`config.mk`:
```
export PLATFORM = asap7
export DESIGN_NAME = req_fifo_frontend
export DESIGN_NICKNAME = d
export VERILOG_FILES = /design/src/rtl/req_fe_pkg.sv /design/src/rtl/req_fifo.sv /design/src/rtl/req_fifo_frontend.sv
export SDC_FILE = /design/constraint.sdc
export NUM_CORES = 1
export LEC_CHECK = 0
export BUFFER_PORTS_ARGS = -buffer_cell BUFx2_ASAP7_75t_R
export CORE_MARGIN = 1
export CORE_UTILIZATION = 60
export CORNER = BC
export DETAILED_ROUTE_END_ITERATION = 12
export PLACE_DENSITY = 0.79
export SYNTH_ARGS = -nofsm -noshare
export SYNTH_HDL_FRONTEND = slang
export SYNTH_SLANG_ARGS = --single-unit
```
`constraint.sdc`:
```
# times in ps, capacitances in fF
create_clock -name i_clock -period 225 [get_ports i_clock]
set_input_delay 0 -clock i_clock [delete_from_list [all_inputs] [get_ports i_clock]]
set_output_delay 0 -clock i_clock [all_outputs]
set_load 1 [all_outputs]
```
`src/rtl/req_fe_pkg.sv`:
```
// req_fe_pkg: shared defaults and helpers for the requester front end.
//   DEF_DATA_W / DEF_DEPTH : default word width and per-port FIFO depth.
//   clog2()                : pointer-width helper.
package req_fe_pkg;

    localparam int DEF_DATA_W = 8;
    localparam int DEF_DEPTH  = 4;

    function automatic int clog2(input int v);
        return $clog2(v);
    endfunction

endpackage

```
`src/rtl/req_fifo.sv`:
```
// req_fifo: single-port circular FIFO, one per requester port.
//   i_clock, i_reset  : clock, synchronous active-high reset
//   i_wr_en, i_wr_data: write strobe/data (dropped while full)
//   i_rd_en           : pop head (ignored while empty)
//   o_rd_data         : current head word (valid when !o_empty)
//   o_full, o_empty   : occupancy flags from registered count
//   o_count           : occupancy 0..DEPTH
module req_fifo
    import req_fe_pkg::*;
#(
    parameter int DATA_W = DEF_DATA_W,
    parameter int DEPTH  = DEF_DEPTH,
    localparam int PTR_W = clog2(DEPTH),
    localparam int CNT_W = PTR_W + 1
) (
    input  logic              i_clock,
    input  logic              i_reset,
    input  logic              i_wr_en,
    input  logic [DATA_W-1:0] i_wr_data,
    input  logic              i_rd_en,
    output logic [DATA_W-1:0] o_rd_data,
    output logic              o_full,
    output logic              o_empty,
    output logic [CNT_W-1:0]  o_count
);

    logic [DATA_W-1:0] r_mem [DEPTH];
    logic [PTR_W-1:0]  r_wr_ptr;
    logic [PTR_W-1:0]  r_rd_ptr;
    logic [CNT_W-1:0]  r_count;
    logic              w_wr;
    logic              w_rd;

    assign o_full    = (r_count == CNT_W'(DEPTH));
    assign o_empty   = (r_count == '0);
    assign o_count   = r_count;
    assign o_rd_data = r_mem[r_rd_ptr];

    // Full check uses the registered count, so a pop in the same cycle
    // does not make room for a write.
    assign w_wr = i_wr_en && !o_full;
    assign w_rd = i_rd_en && !o_empty;

    // Storage is not reset; stale words are unreachable once pointers clear.
    always_ff @(posedge i_clock) begin
        if (w_wr && !i_reset)
            r_mem[r_wr_ptr] <= i_wr_data;
    end

    // Pointers wrap naturally since DEPTH is a power of two.
    always_ff @(posedge i_clock) begin
        if (i_reset) begin
            r_wr_ptr <= '0;
            r_rd_ptr <= '0;
            r_count  <= '0;
        end else begin
            if (w_wr) r_wr_ptr <= r_wr_ptr + 1'b1;
            if (w_rd) r_rd_ptr <= r_rd_ptr + 1'b1;
            case ({w_wr, w_rd})
                2'b10:   r_count <= r_count + 1'b1;
                2'b01:   r_count <= r_count - 1'b1;
                default: r_count <= r_count;
            endcase
        end
    end

endmodule

```
`src/rtl/req_fifo_frontend.sv`:
```
// req_fifo_frontend: two-port requester stage in front of the arbiter.
// Buffers each port in a req_fifo, requests while non-empty, pops on an
// exclusive grant and registers the popped word with its source port.
//   i_clock, i_reset              : clock, synchronous active-high reset
//   i_wr_en_N, i_wr_data_N        : port N write strobe/data
//   o_full_N, o_count_N           : port N FIFO status
//   o_req_N / i_gnt_N             : request to / grant from arbiter
//   o_out_valid/o_out_data/o_out_src : registered popped word and source
//   o_gnt_err                     : sticky both-grants error flag
// Build option: define GNT_ERR_EN to implement o_gnt_err; otherwise it is 0.
module req_fifo_frontend
    import req_fe_pkg::*;
#(
    parameter int DATA_W = DEF_DATA_W,
    parameter int DEPTH  = DEF_DEPTH,
    localparam int CNT_W = clog2(DEPTH) + 1
) (
    input  logic              i_clock,
    input  logic              i_reset,
    input  logic              i_wr_en_0,
    input  logic [DATA_W-1:0] i_wr_data_0,
    output logic              o_full_0,
    output logic [CNT_W-1:0]  o_count_0,
    input  logic              i_wr_en_1,
    input  logic [DATA_W-1:0] i_wr_data_1,
    output logic              o_full_1,
    output logic [CNT_W-1:0]  o_count_1,
    output logic              o_req_0,
    output logic              o_req_1,
    input  logic              i_gnt_0,
    input  logic              i_gnt_1,
    output logic              o_out_valid,
    output logic [DATA_W-1:0] o_out_data,
    output logic              o_out_src,
    output logic              o_gnt_err
);

    logic [DATA_W-1:0] w_head_0, w_head_1;
    logic              w_empty_0, w_empty_1;
    logic              w_pop_0, w_pop_1;
    logic              r_out_valid;
    logic [DATA_W-1:0] r_out_data;
    logic              r_out_src;

    // Grants on an empty FIFO (lingering after the last pop) are ignored.
    assign w_pop_0 = i_gnt_0 && !i_gnt_1 && !w_empty_0;
    assign w_pop_1 = i_gnt_1 && !i_gnt_0 && !w_empty_1;

    req_fifo #(.DATA_W(DATA_W), .DEPTH(DEPTH)) u_fifo_0 (
        .i_clock   (i_clock),
        .i_reset   (i_reset),
        .i_wr_en   (i_wr_en_0),
        .i_wr_data (i_wr_data_0),
        .i_rd_en   (w_pop_0),
        .o_rd_data (w_head_0),
        .o_full    (o_full_0),
        .o_empty   (w_empty_0),
        .o_count   (o_count_0)
    );

    req_fifo #(.DATA_W(DATA_W), .DEPTH(DEPTH)) u_fifo_1 (
        .i_clock   (i_clock),
        .i_reset   (i_reset),
        .i_wr_en   (i_wr_en_1),
        .i_wr_data (i_wr_data_1),
        .i_rd_en   (w_pop_1),
        .o_rd_data (w_head_1),
        .o_full    (o_full_1),
        .o_empty   (w_empty_1),
        .o_count   (o_count_1)
    );

    // Requests come from registered occupancy only.
    assign o_req_0 = !w_empty_0;
    assign o_req_1 = !w_empty_1;

    always_ff @(posedge i_clock) begin
        if (i_reset) begin
            r_out_valid <= 1'b0;
            r_out_data  <= '0;
            r_out_src   <= 1'b0;
        end else begin
            r_out_valid <= w_pop_0 || w_pop_1;
            if (w_pop_0) begin
                r_out_data <= w_head_0;
                r_out_src  <= 1'b0;
            end else if (w_pop_1) begin
                r_out_data <= w_head_1;
                r_out_src  <= 1'b1;
            end
        end
    end

    assign o_out_valid = r_out_valid;
    assign o_out_data  = r_out_data;
    assign o_out_src   = r_out_src;

`ifdef GNT_ERR_EN
    logic r_gnt_err;

    always_ff @(posedge i_clock) begin
        if (i_reset)
            r_gnt_err <= 1'b0;
        else if (i_gnt_0 && i_gnt_1)
            r_gnt_err <= 1'b1;
    end

    assign o_gnt_err = r_gnt_err;
`else
    assign o_gnt_err = 1'b0;
`endif

endmodule

```
==> results of run 1 <==
-- worst max-delay path by stage --
stage	slack, ps	start	to
after floorplan	49	u_fifo_1.o_count[0]	u_fifo_1.o_count[2]
after global placement	45	u_fifo_1.o_count[0]	u_fifo_1.o_count[2]
after detailed placement	42	u_fifo_1.o_count[0]	u_fifo_1.o_count[2]
after CTS	38	u_fifo_1.o_count[0]	u_fifo_1.r_mem[0][3]
after global routing	24	u_fifo_1.o_count[0]	u_fifo_1.r_mem[2][6]
final	27	u_fifo_1.o_count[0]	u_fifo_1.r_mem[2][5]
-- metrics by stage --
step | total power [mW] | hold WS [ps] | cells
finish | 1.812 | 3.485 | 716
global route | 1.866 | 0.4801 | 716
detailed placement | 1.440 | 16.77 | 621
CTS | 1.808 | 0.7519 | 715
floorplan | 1.387 | 5.573 | 531
global placement | 1.434 | 16.56 | 621
-- synthesized netlist by cell type --
library cell  count
BUFx6f            1
OA21x2           22
AO211x2           3
AND4x1           51
OA31x2            2
AO21x1           64
XNOR2x2           5
TIELOx1           1
NOR2x1           19
BUFx3             8
DFFHQNx1         92
INVx1            89
AND5x1            1
AO221x2           5
OR5x1             1
OAI21x1           5
AND2x2           12
AND3x2            1
INVx2             2
INVx5             1
AND3x4            1
AO221x1           3
AOI21x1           4
OR3x4             1
OR4x1            10
INVx3             1
BUFx2            27
OR3x1            12
AOI211x1          1
AND2x4            1
OA211x2          40
NAND2x1          36
AND3x1            9
-- sequential cells by signal, indices dropped and copies added, names as in the netlist, 2 cells and up, named ones only --
| name | count |
|---|---|
| u_fifo_1.r_rd_ptr | 2 |
| o_out_data | 8 |
| u_fifo_0.r_rd_ptr | 2 |
| u_fifo_0.r_mem | 32 |
| u_fifo_1.r_mem | 32 |
| u_fifo_1.r_wr_ptr | 2 |
| u_fifo_0.o_count | 3 |
| u_fifo_0.r_wr_ptr | 2 |
| u_fifo_1.o_count | 3 |
-- where the power goes --
part	leakage, nW	internal (mW)	switching, mW
logic	30.0	0.277	0.230
clock network	1.11	0.146	0.199
registers	14.5	0.870	0.0894
total	45.6	1.29	0.518
-- critical path: cells and delay by family, from the launching register on --
| kind | cells | cell delay [ps] |
|---|---|---|
| buffers and inverters | 2 | 41 |
| DFF | 1 | 58 |
| AOI/OAI and AO/OA | 2 | 35 |
| and+or+nand+nor | 2 | 46 |
-- final cells by class --
cell class              count  area share [%]
clock buffers              15           1.975
well taps                  76           2.915
inverters                  93           5.503
repair buffers            130           12.64
flip-flops and latches     92           35.28
multi-input cells         309           41.63
tie cells                   1         0.05753
-- kinds of logic after synthesis --
logic type                count (synthesis)  synth area share [%]
AOI/OAI and AO/OA                       149                 24.59
xor gates and xnor gates                  5                 1.224
buffers and inverters                   129                 10.68
DFF                                      92                 40.94
other                                     1               0.06676
and+or+nand+nor                         155                 22.50
-- timing repair --
| action | 4_1_cts | 5_1_grt |
|---|---|---|
| gates resized for setup | 0 | 0 |
| hold endpoints to repair | 83 | 1 |
| hold buffers | 79 | 1 |
-- routing by layer --
metal / GRT usage (%) / vias to the layer above
M3: 21.05 / 296
M5: 2.994 / 0
M2: 24.41 / 2657
M6: 0 / 0
M7: 0 / -
M1: - / 2037
M4: 3.105 / 40
==> out/qor.csv, run 1 <==
metric,value,unit
status,finished clean,
"most common cell after layout, fill and taps aside",BUFx2,
count of final hold-check violations,0,
Post-DP Area,68.70,µm²
number of max-cap violations,0,
VDD IR max,10070,µV
CTS tree,done,
Cell Pwr Density,23840,nW/µm²
P&R area growth vs syn,16.04,%
RR Startpoint,u_fifo_1.o_count[0],
Placer Congestion,0.5591,
most frequent cells in the layout,"132 x BUFx2, 92 x DFFHQNx1, 89 x INVx1",
Final Cycle Share,87.79,%
CTS root buffer,BUFx2,
Cells after Synth,531,
Fmax,5063,MHz
final instance area,76.03,µm²
post-placement setup slack,41.69,ps
Clock transition at path regs,31,ps
Critical Path Source Type,register,
Mapped Nets,553,
Setup CP Type,reg -> reg,
first-pass GRT wire length,2117,µm
Worst-Skew Late Latency,49,ps
layout cell share with drive strength beyond 1,37.81,%
CTS buffer count,9,
reg2reg end,u_fifo_1.r_mem[2][5],
total gr overflow,0,
H-tree depth reported by CTS,3,
Critical Path Fanout Max,24,
synth unique cells,33,
max-slew violation count,0,
DP HPWL,837.5,µm
routed length on M2,491,µm
Routed Antenna Nets,0,
kind of end point of the critical path,register,
register area,26.83,µm²
final net count,658,
Slew HR,76.11,%
crit path DAT,238,ps
DRT Pass-1 Iters,3,
Starting Density,61.28,%
slowest CP cell,DFFHQNx1,
Site Rows,38,
post-layout util,71.11,%
Worst Path Required,265,ps
max incr delay on CP,58,ps
CTS Buffer Depth,2,
hold crit path type,in -> reg,
Syn Std Cell Area,65.52,µm²
Tot GR Track Use,10.56,%
per-cell routed wire length,1.784,µm
Synth area leaders,"DFFHQNx1 41%, AO21x1 8.5%, AND4x1 7.9%",
post-synth top area share,40.94,%
Die H,12.45,µm
drt drc,0,
syn_area_per_cell,0.1234,µm²
"Endpoint, Worst Hold",u_fifo_0.o_count[1],
Die X,12.45,µm
clk_skew,4.426,ps
core area,106.9,µm²
Lkg Pwr,45.58,nW
Multi-input gate area,31.65,µm²
Reg2Reg Setup Slack,27,ps
Slew @ Worst Pin,76.45,ps
clk sink count,92,
Top Layer Used,M5,
postcts setup bufs,0,
sequential fraction of the synthesis area,40.94,%
Hold Path Depth,5,
hold_sp,i_wr_en_0,
input/output buffers,41,
minimum clock period,197.5,ps
vias in the first global route,4699,
DR WL M3,631,µm
die area,155.0,µm²
Yosys reg bits,92,
Iter 0 DRT Violations,129,
RSZ-0062 raised after global routing,false,
dominant cell type by area after synthesis,DFFHQNx1,
final worst slack,27.47,ps
Antenna Cells,0,
TNS Setup,0,ps
Final setup viols,0,
R2R cell count,6,
via count,5030,
final WL,1277,µm
M4 WL,124,µm
I/O pin count,43,
vias per inst,7.025,
largest net degree at the start of global routing,33,
"Cell Chain, Critical Path",NAND2x1 -> OA211x2 -> BUFx3 -> AND4x1 -> BUFx2 -> AO21x1,
synth warn,1,
fill count,495,
Note: power is estimated with default switching activity, not from simulation.
==> run 2: changes to the inputs <==
--- a/config.mk
+++ b/config.mk
@@ -10,6 +10,7 @@
 export CORE_UTILIZATION = 60
 export CORNER = BC
 export DETAILED_ROUTE_END_ITERATION = 12
+export HOLD_SLACK_MARGIN = 12.0
 export PLACE_DENSITY = 0.79
 export SYNTH_ARGS = -nofsm -noshare
 export SYNTH_HDL_FRONTEND = slang
==> run 2 against run 1 <==
Against the previous run: via count up 3.8%; combinational power up 5.5%; total power up 1.7%; sequential cell count unchanged; non-clock buffer count up 32; clock skew up 0.28 ps; largest cell class unchanged; cell area up 3.1%; clock power about the same; first-iteration DRC count up 33%; largest power group unchanged; critical path depth up 1.
==> out/qor.csv, run 2 (synthesized netlist as in run 1, its figures left out) <==
metric,value,unit
Buf/Inv on CP,3,
post-layout util,73.29,%
core area,106.9,µm²
most frequent cells in the layout,"164 x BUFx2, 92 x DFFHQNx1, 89 x INVx1",
Worst-Skew Late Latency,49,ps
H-tree depth reported by CTS,3,
Critical Path Source Type,register,
count of final hold-check violations,0,
largest net degree at the start of global routing,33,
layout cell share with drive strength beyond 1,40.77,%
dpl cells,621,
final net count,690,
Hold Path Depth,6,
vias per inst,6.979,
RSZ-0062 raised after global routing,false,
CTS Buffer Depth,2,
Fmax,4774,MHz
Worst path most repeated cell,BUFx2,
Iter 0 DRT Violations,171,
DP HPWL,837.5,µm
fill count,481,
max-slew violation count,0,
Worst Path Required,267,ps
hold crit path type,in -> reg,
Slew @ Worst Pin,76.71,ps
Starting Density,61.28,%
postcts setup bufs,0,
post-placement setup slack,41.69,ps
Top delay family on crit path,flip-flops,
RR Startpoint,u_fifo_1.o_count[0],
P&R area growth vs syn,19.60,%
Reg2Reg Setup Slack,16,ps
register area,26.83,µm²
Die H,12.45,µm
I/O pin count,43,
Final Cycle Share,93.10,%
VDD IR max,9616,µV
hold_sp,i_wr_en_1,
DRT Pass-1 Iters,4,
reg2reg end,u_fifo_1.r_mem[2][6],
TNS Setup,0,ps
first-pass GRT wire length,2230,µm
final worst slack,15.52,ps
Antenna Cells,0,
"Cell Chain, Critical Path",NAND2x1 -> OA211x2 -> BUFx3 -> AND4x1 -> BUFx2 -> AO21x1 -> BUFx2,
Die X,12.45,µm
Routed Antenna Nets,0,
Cell Pwr Density,23520,nW/µm²
total gr overflow,0,
drt drc,0,
Tot GR Track Use,11.18,%
die area,155.0,µm²
Multi-input gate area,31.65,µm²
Critical Path Fanout Max,24,
Finished Layout Cells,748,
Setup CP Type,reg -> reg,
crit path DAT,252,ps
R2R cell count,7,
slowest CP cell,DFFHQNx1,
clk sink count,92,
Placer Congestion,0.5591,
max incr delay on CP,58,ps
input/output buffers,41,
number of max-cap violations,0,
"Endpoint, Worst Hold",u_fifo_1.r_wr_ptr[1],
Slew HR,76.03,%
Site Rows,38,
status,finished clean,
kind of end point of the critical path,register,
per-cell routed wire length,1.810,µm
via count,5220,
CTS tree,done,
minimum clock period,209.5,ps
final WL,1354,µm
CTS root buffer,BUFx2,
Final setup viols,0,
clk_skew,4.704,ps
Clock transition at path regs,30,ps
vias in the first global route,4892,
"most common cell after layout, fill and taps aside",BUFx2,
Lkg Pwr,47.06,nW
CTS buffer count,9,
run 2: power breakdown:
part	internal (mW)	total [mW]	switching [mW]
Combinational	0.297	0.536	0.239
Sequential	0.870	0.960	0.0897
Clock	0.146	0.347	0.201
run 2: cell type report:
type	count	area share, %
Multi-Input combinational cell	309	40.39
Sequential cell	92	34.23
Timing Repair Buffer	162	15.24
Inverter	93	5.340
Tap cell	76	2.828
Clock buffer	15	1.916
Tie cell	1	0.05581
run 2: routing by layer:
layer / wire [µm] / global-route usage (%) / vias up / share of wire (%)
M6: 0 / 0 / 0 / 0
M4: 137 / 3.184 / 39 / 10
M1: - / - / 2101 / -
M7: 0 / 0 / - / 0
M5: 28 / 2.531 / 0 / 2.1
M3: 680 / 23.04 / 333 / 50
M2: 507 / 25.62 / 2747 / 37
run 2: per-stage QoR:
step / cell area [µm²] / total power, mW / hold slack (ps)
floorplan: 65.52 / 1.387 / 5.573
global placement: 68.70 / 1.434 / 16.56
detailed placement: 68.70 / 1.440 / 16.77
CTS: 78.37 / 1.833 / 14.54
global route: 78.37 / 1.896 / 13.91
finish: 78.37 / 1.843 / 16.04
run 2: repair_timing:
item | CTS | global route
hold endpoints to repair | 92 | 0
hold buffers | 112 | 0
endpoints found under the setup margin | 0 | 0
gates resized for setup | 0 | 0
run 2: how the worst max path moves through the flow:
stage,start,endpoint,slack [ps],depth (start not counted)
finish,u_fifo_1.o_count[0],u_fifo_1.r_mem[2][6],16,7
global route,u_fifo_1.o_count[0],u_fifo_1.r_mem[2][6],10,7
CTS,u_fifo_1.o_count[0],u_fifo_1.r_mem[0][3],26,7
detailed placement,u_fifo_1.o_count[0],u_fifo_1.o_count[2],42,5
global placement,u_fifo_1.o_count[0],u_fifo_1.o_count[2],45,5
floorplan,u_fifo_1.o_count[0],u_fifo_1.o_count[2],49,6
run 2: worst register-to-register path: cells and delay by family (launching register included):
kind | cells | stage delay, ps
buffers and inverters | 3 | 57
AND/OR/NAND/NOR | 2 | 52
flip-flops | 1 | 58
AO/OA/AOI/OAI | 2 | 35
==> run 3: changes to the inputs <==
==> constraint.sdc (replaced) <==
# times in ps, capacitances in fF
create_clock -name i_clock -period 225 [get_ports i_clock]
set_input_delay 22.5 -clock i_clock [delete_from_list [all_inputs] [get_ports i_clock]]
set_output_delay 22.5 -clock i_clock [all_outputs]
set_load 1 [all_outputs]
==> run 3 against run 2 <==
Against the previous run: clock power rose by 22%; sequential cell count is the same; critical path type is now reg -> out; critical path depth down 4; sequential share of layout area is 1.9 points higher; clock skew is 0.71 ps higher; cell area fell by 5.2%; combinational power decreased by 7.3%; via count shrank 7.7%.
==> out/qor.csv, run 3 (synthesized netlist as in run 1, its figures left out) <==
metric,value,unit
post_cts resized,0,
Setup CP Type,reg -> out,
minimum clock period,193.0,ps
Iter 0 DRT Violations,139,
Routed Antenna Nets,0,
TNS Setup,0,ps
fill count,534,
kind of end point of the critical path,output port,
M4 Use GR,2.132,%
sequential share of power,51.1,%
post-placement setup slack,41.55,ps
P&R area growth vs syn,13.35,%
via count,4820,
CTS buffer count,9,
H-tree depth reported by CTS,3,
vias in the first global route,4564,
layout cell share with drive strength beyond 1,34.75,%
Buf/Inv on CP,2,
total gr overflow,0,
Fmax,5182,MHz
Lkg Pwr,44.59,nW
core area,106.9,µm²
final net count,627,
hold crit path type,in -> reg,
Final Cycle Share,85.76,%
most frequent cells in the layout,"98 x BUFx2, 92 x DFFHQNx1, 89 x INVx1",
first-pass GRT wire length,2018,µm
postcts setup bufs,0,
status,finished clean,
Worst-Skew Late Latency,52,ps
max-slew violation count,0,
Top delay family on crit path,flip-flops,
Die H,12.45,µm
clk sink count,92,
GR M2 Demand/Resource,23.37,%
slowest CP cell,DFFHQNx1,
Starting Density,61.28,%
Net Switching,550.2,µW
Slew @ Worst Pin,81.21,ps
"most common cell after layout, fill and taps aside",BUFx2,
Slew HR,74.62,%
Site Rows,38,
routed length on M2,470,µm
Antenna Cells,0,
DP HPWL,845.9,µm
Tot GR Track Use,10.12,%
"Cell Chain, Critical Path",INVx1 -> AND2x2 -> BUFx2,
post-layout util,69.46,%
die area,155.0,µm²
Die X,12.45,µm
Finished Layout Cells,686,
switch share,29.25,%
final WL,1224,µm
VDD IR max,9892,µV
input/output buffers,41,
busiest grt layer,M2,
RSZ-0062 raised after global routing,false,
Critical Path Fanout Max,7,
CTS tree,done,
Critical Path Source Type,register,
count of final hold-check violations,0,
per-cell routed wire length,1.784,µm
Pint,1.331,mW
M4 WL,110,µm
CTS Buffer Depth,2,
Final setup viols,0,
I/O pin count,43,
CTS root buffer,BUFx2,
Cell Pwr Density,25330,nW/µm²
final worst slack,32.04,ps
CTS Hold Buffers Added,48,
number of max-cap violations,0,
dpl cells,622,
Clock transition at path regs,36,ps
max incr delay on CP,56,ps
largest net degree at the start of global routing,33,
drt drc,0,
Clock power frac,22.5,%
DR WL M3,617,µm
DRT Pass-1 Iters,4,
Comb pwr share,26.4,%
Placer Congestion,0.5515,
hold slack,15.45,ps
vias per inst,7.026,
Worst Path Required,203,ps
clk_skew,5.412,ps
M3 GRT Util,20.75,%
crit path DAT,170,ps
run 3: layout make-up:
type                       count  area (µm²)  area share (%)
multi-input combinational    309       31.65           42.62
tie                            1     0.04374         0.05889
tap                           76       2.216           2.984
inverter                      93       4.184           5.634
timing repair buffer          99       7.363           9.914
clock buffer                  11       1.531           2.061
sequential                    92       26.83           36.12
clock inverter                 5      0.4520          0.6086
run 3: final timing paths:
| check | startpoint | end | slack, ps | depth (start not counted) |
|---|---|---|---|---|
| worst max-delay path | u_fifo_0.o_count[2] | o_full_0 | 32 | 3 |
| worst min register to register | u_fifo_0.r_mem[0][5] | u_fifo_0.r_mem[0][5] | 46 | 2 |
| worst max register to register | u_fifo_1.o_count[0] | u_fifo_1.r_mem[2][3] | 37 | 5 |
| worst min-delay path | i_gnt_0 | register | 15 | 4 |
run 3: stage by stage:
step,cell area [µm²],total power [mW]
floorplan,65.52,1.387
global placement,68.79,1.438
detailed placement,68.79,1.445
CTS,74.27,1.877
global route,74.27,1.935
finish,74.27,1.881
run 3: metal layers:
layer	vias up	share of wire (%)
M4	30	9.0
M1	1976	-
M2	2544	38
M7	-	0
M3	270	50
M5	0	2.1
M6	0	0
run 3: power groups by stage:
stage / Clock (mW) / Sequential, mW / Combinational (mW)
global route: 0.443 / 0.969 / 0.523
detailed placement: 0 / 0.985 / 0.460
finish: 0.423 / 0.960 / 0.497
floorplan: 0 / 0.975 / 0.412
global placement: 0 / 0.983 / 0.454
CTS: 0.422 / 0.961 / 0.494
run 3: worst register-to-register path, delay by kind of cell (launching register included):
kind | cells | stage delay, ps
flip-flops | 1 | 59
AND/OR/NAND/NOR | 2 | 47
AO/OA/AOI/OAI | 2 | 44
buffers and inverters | 1 | 28
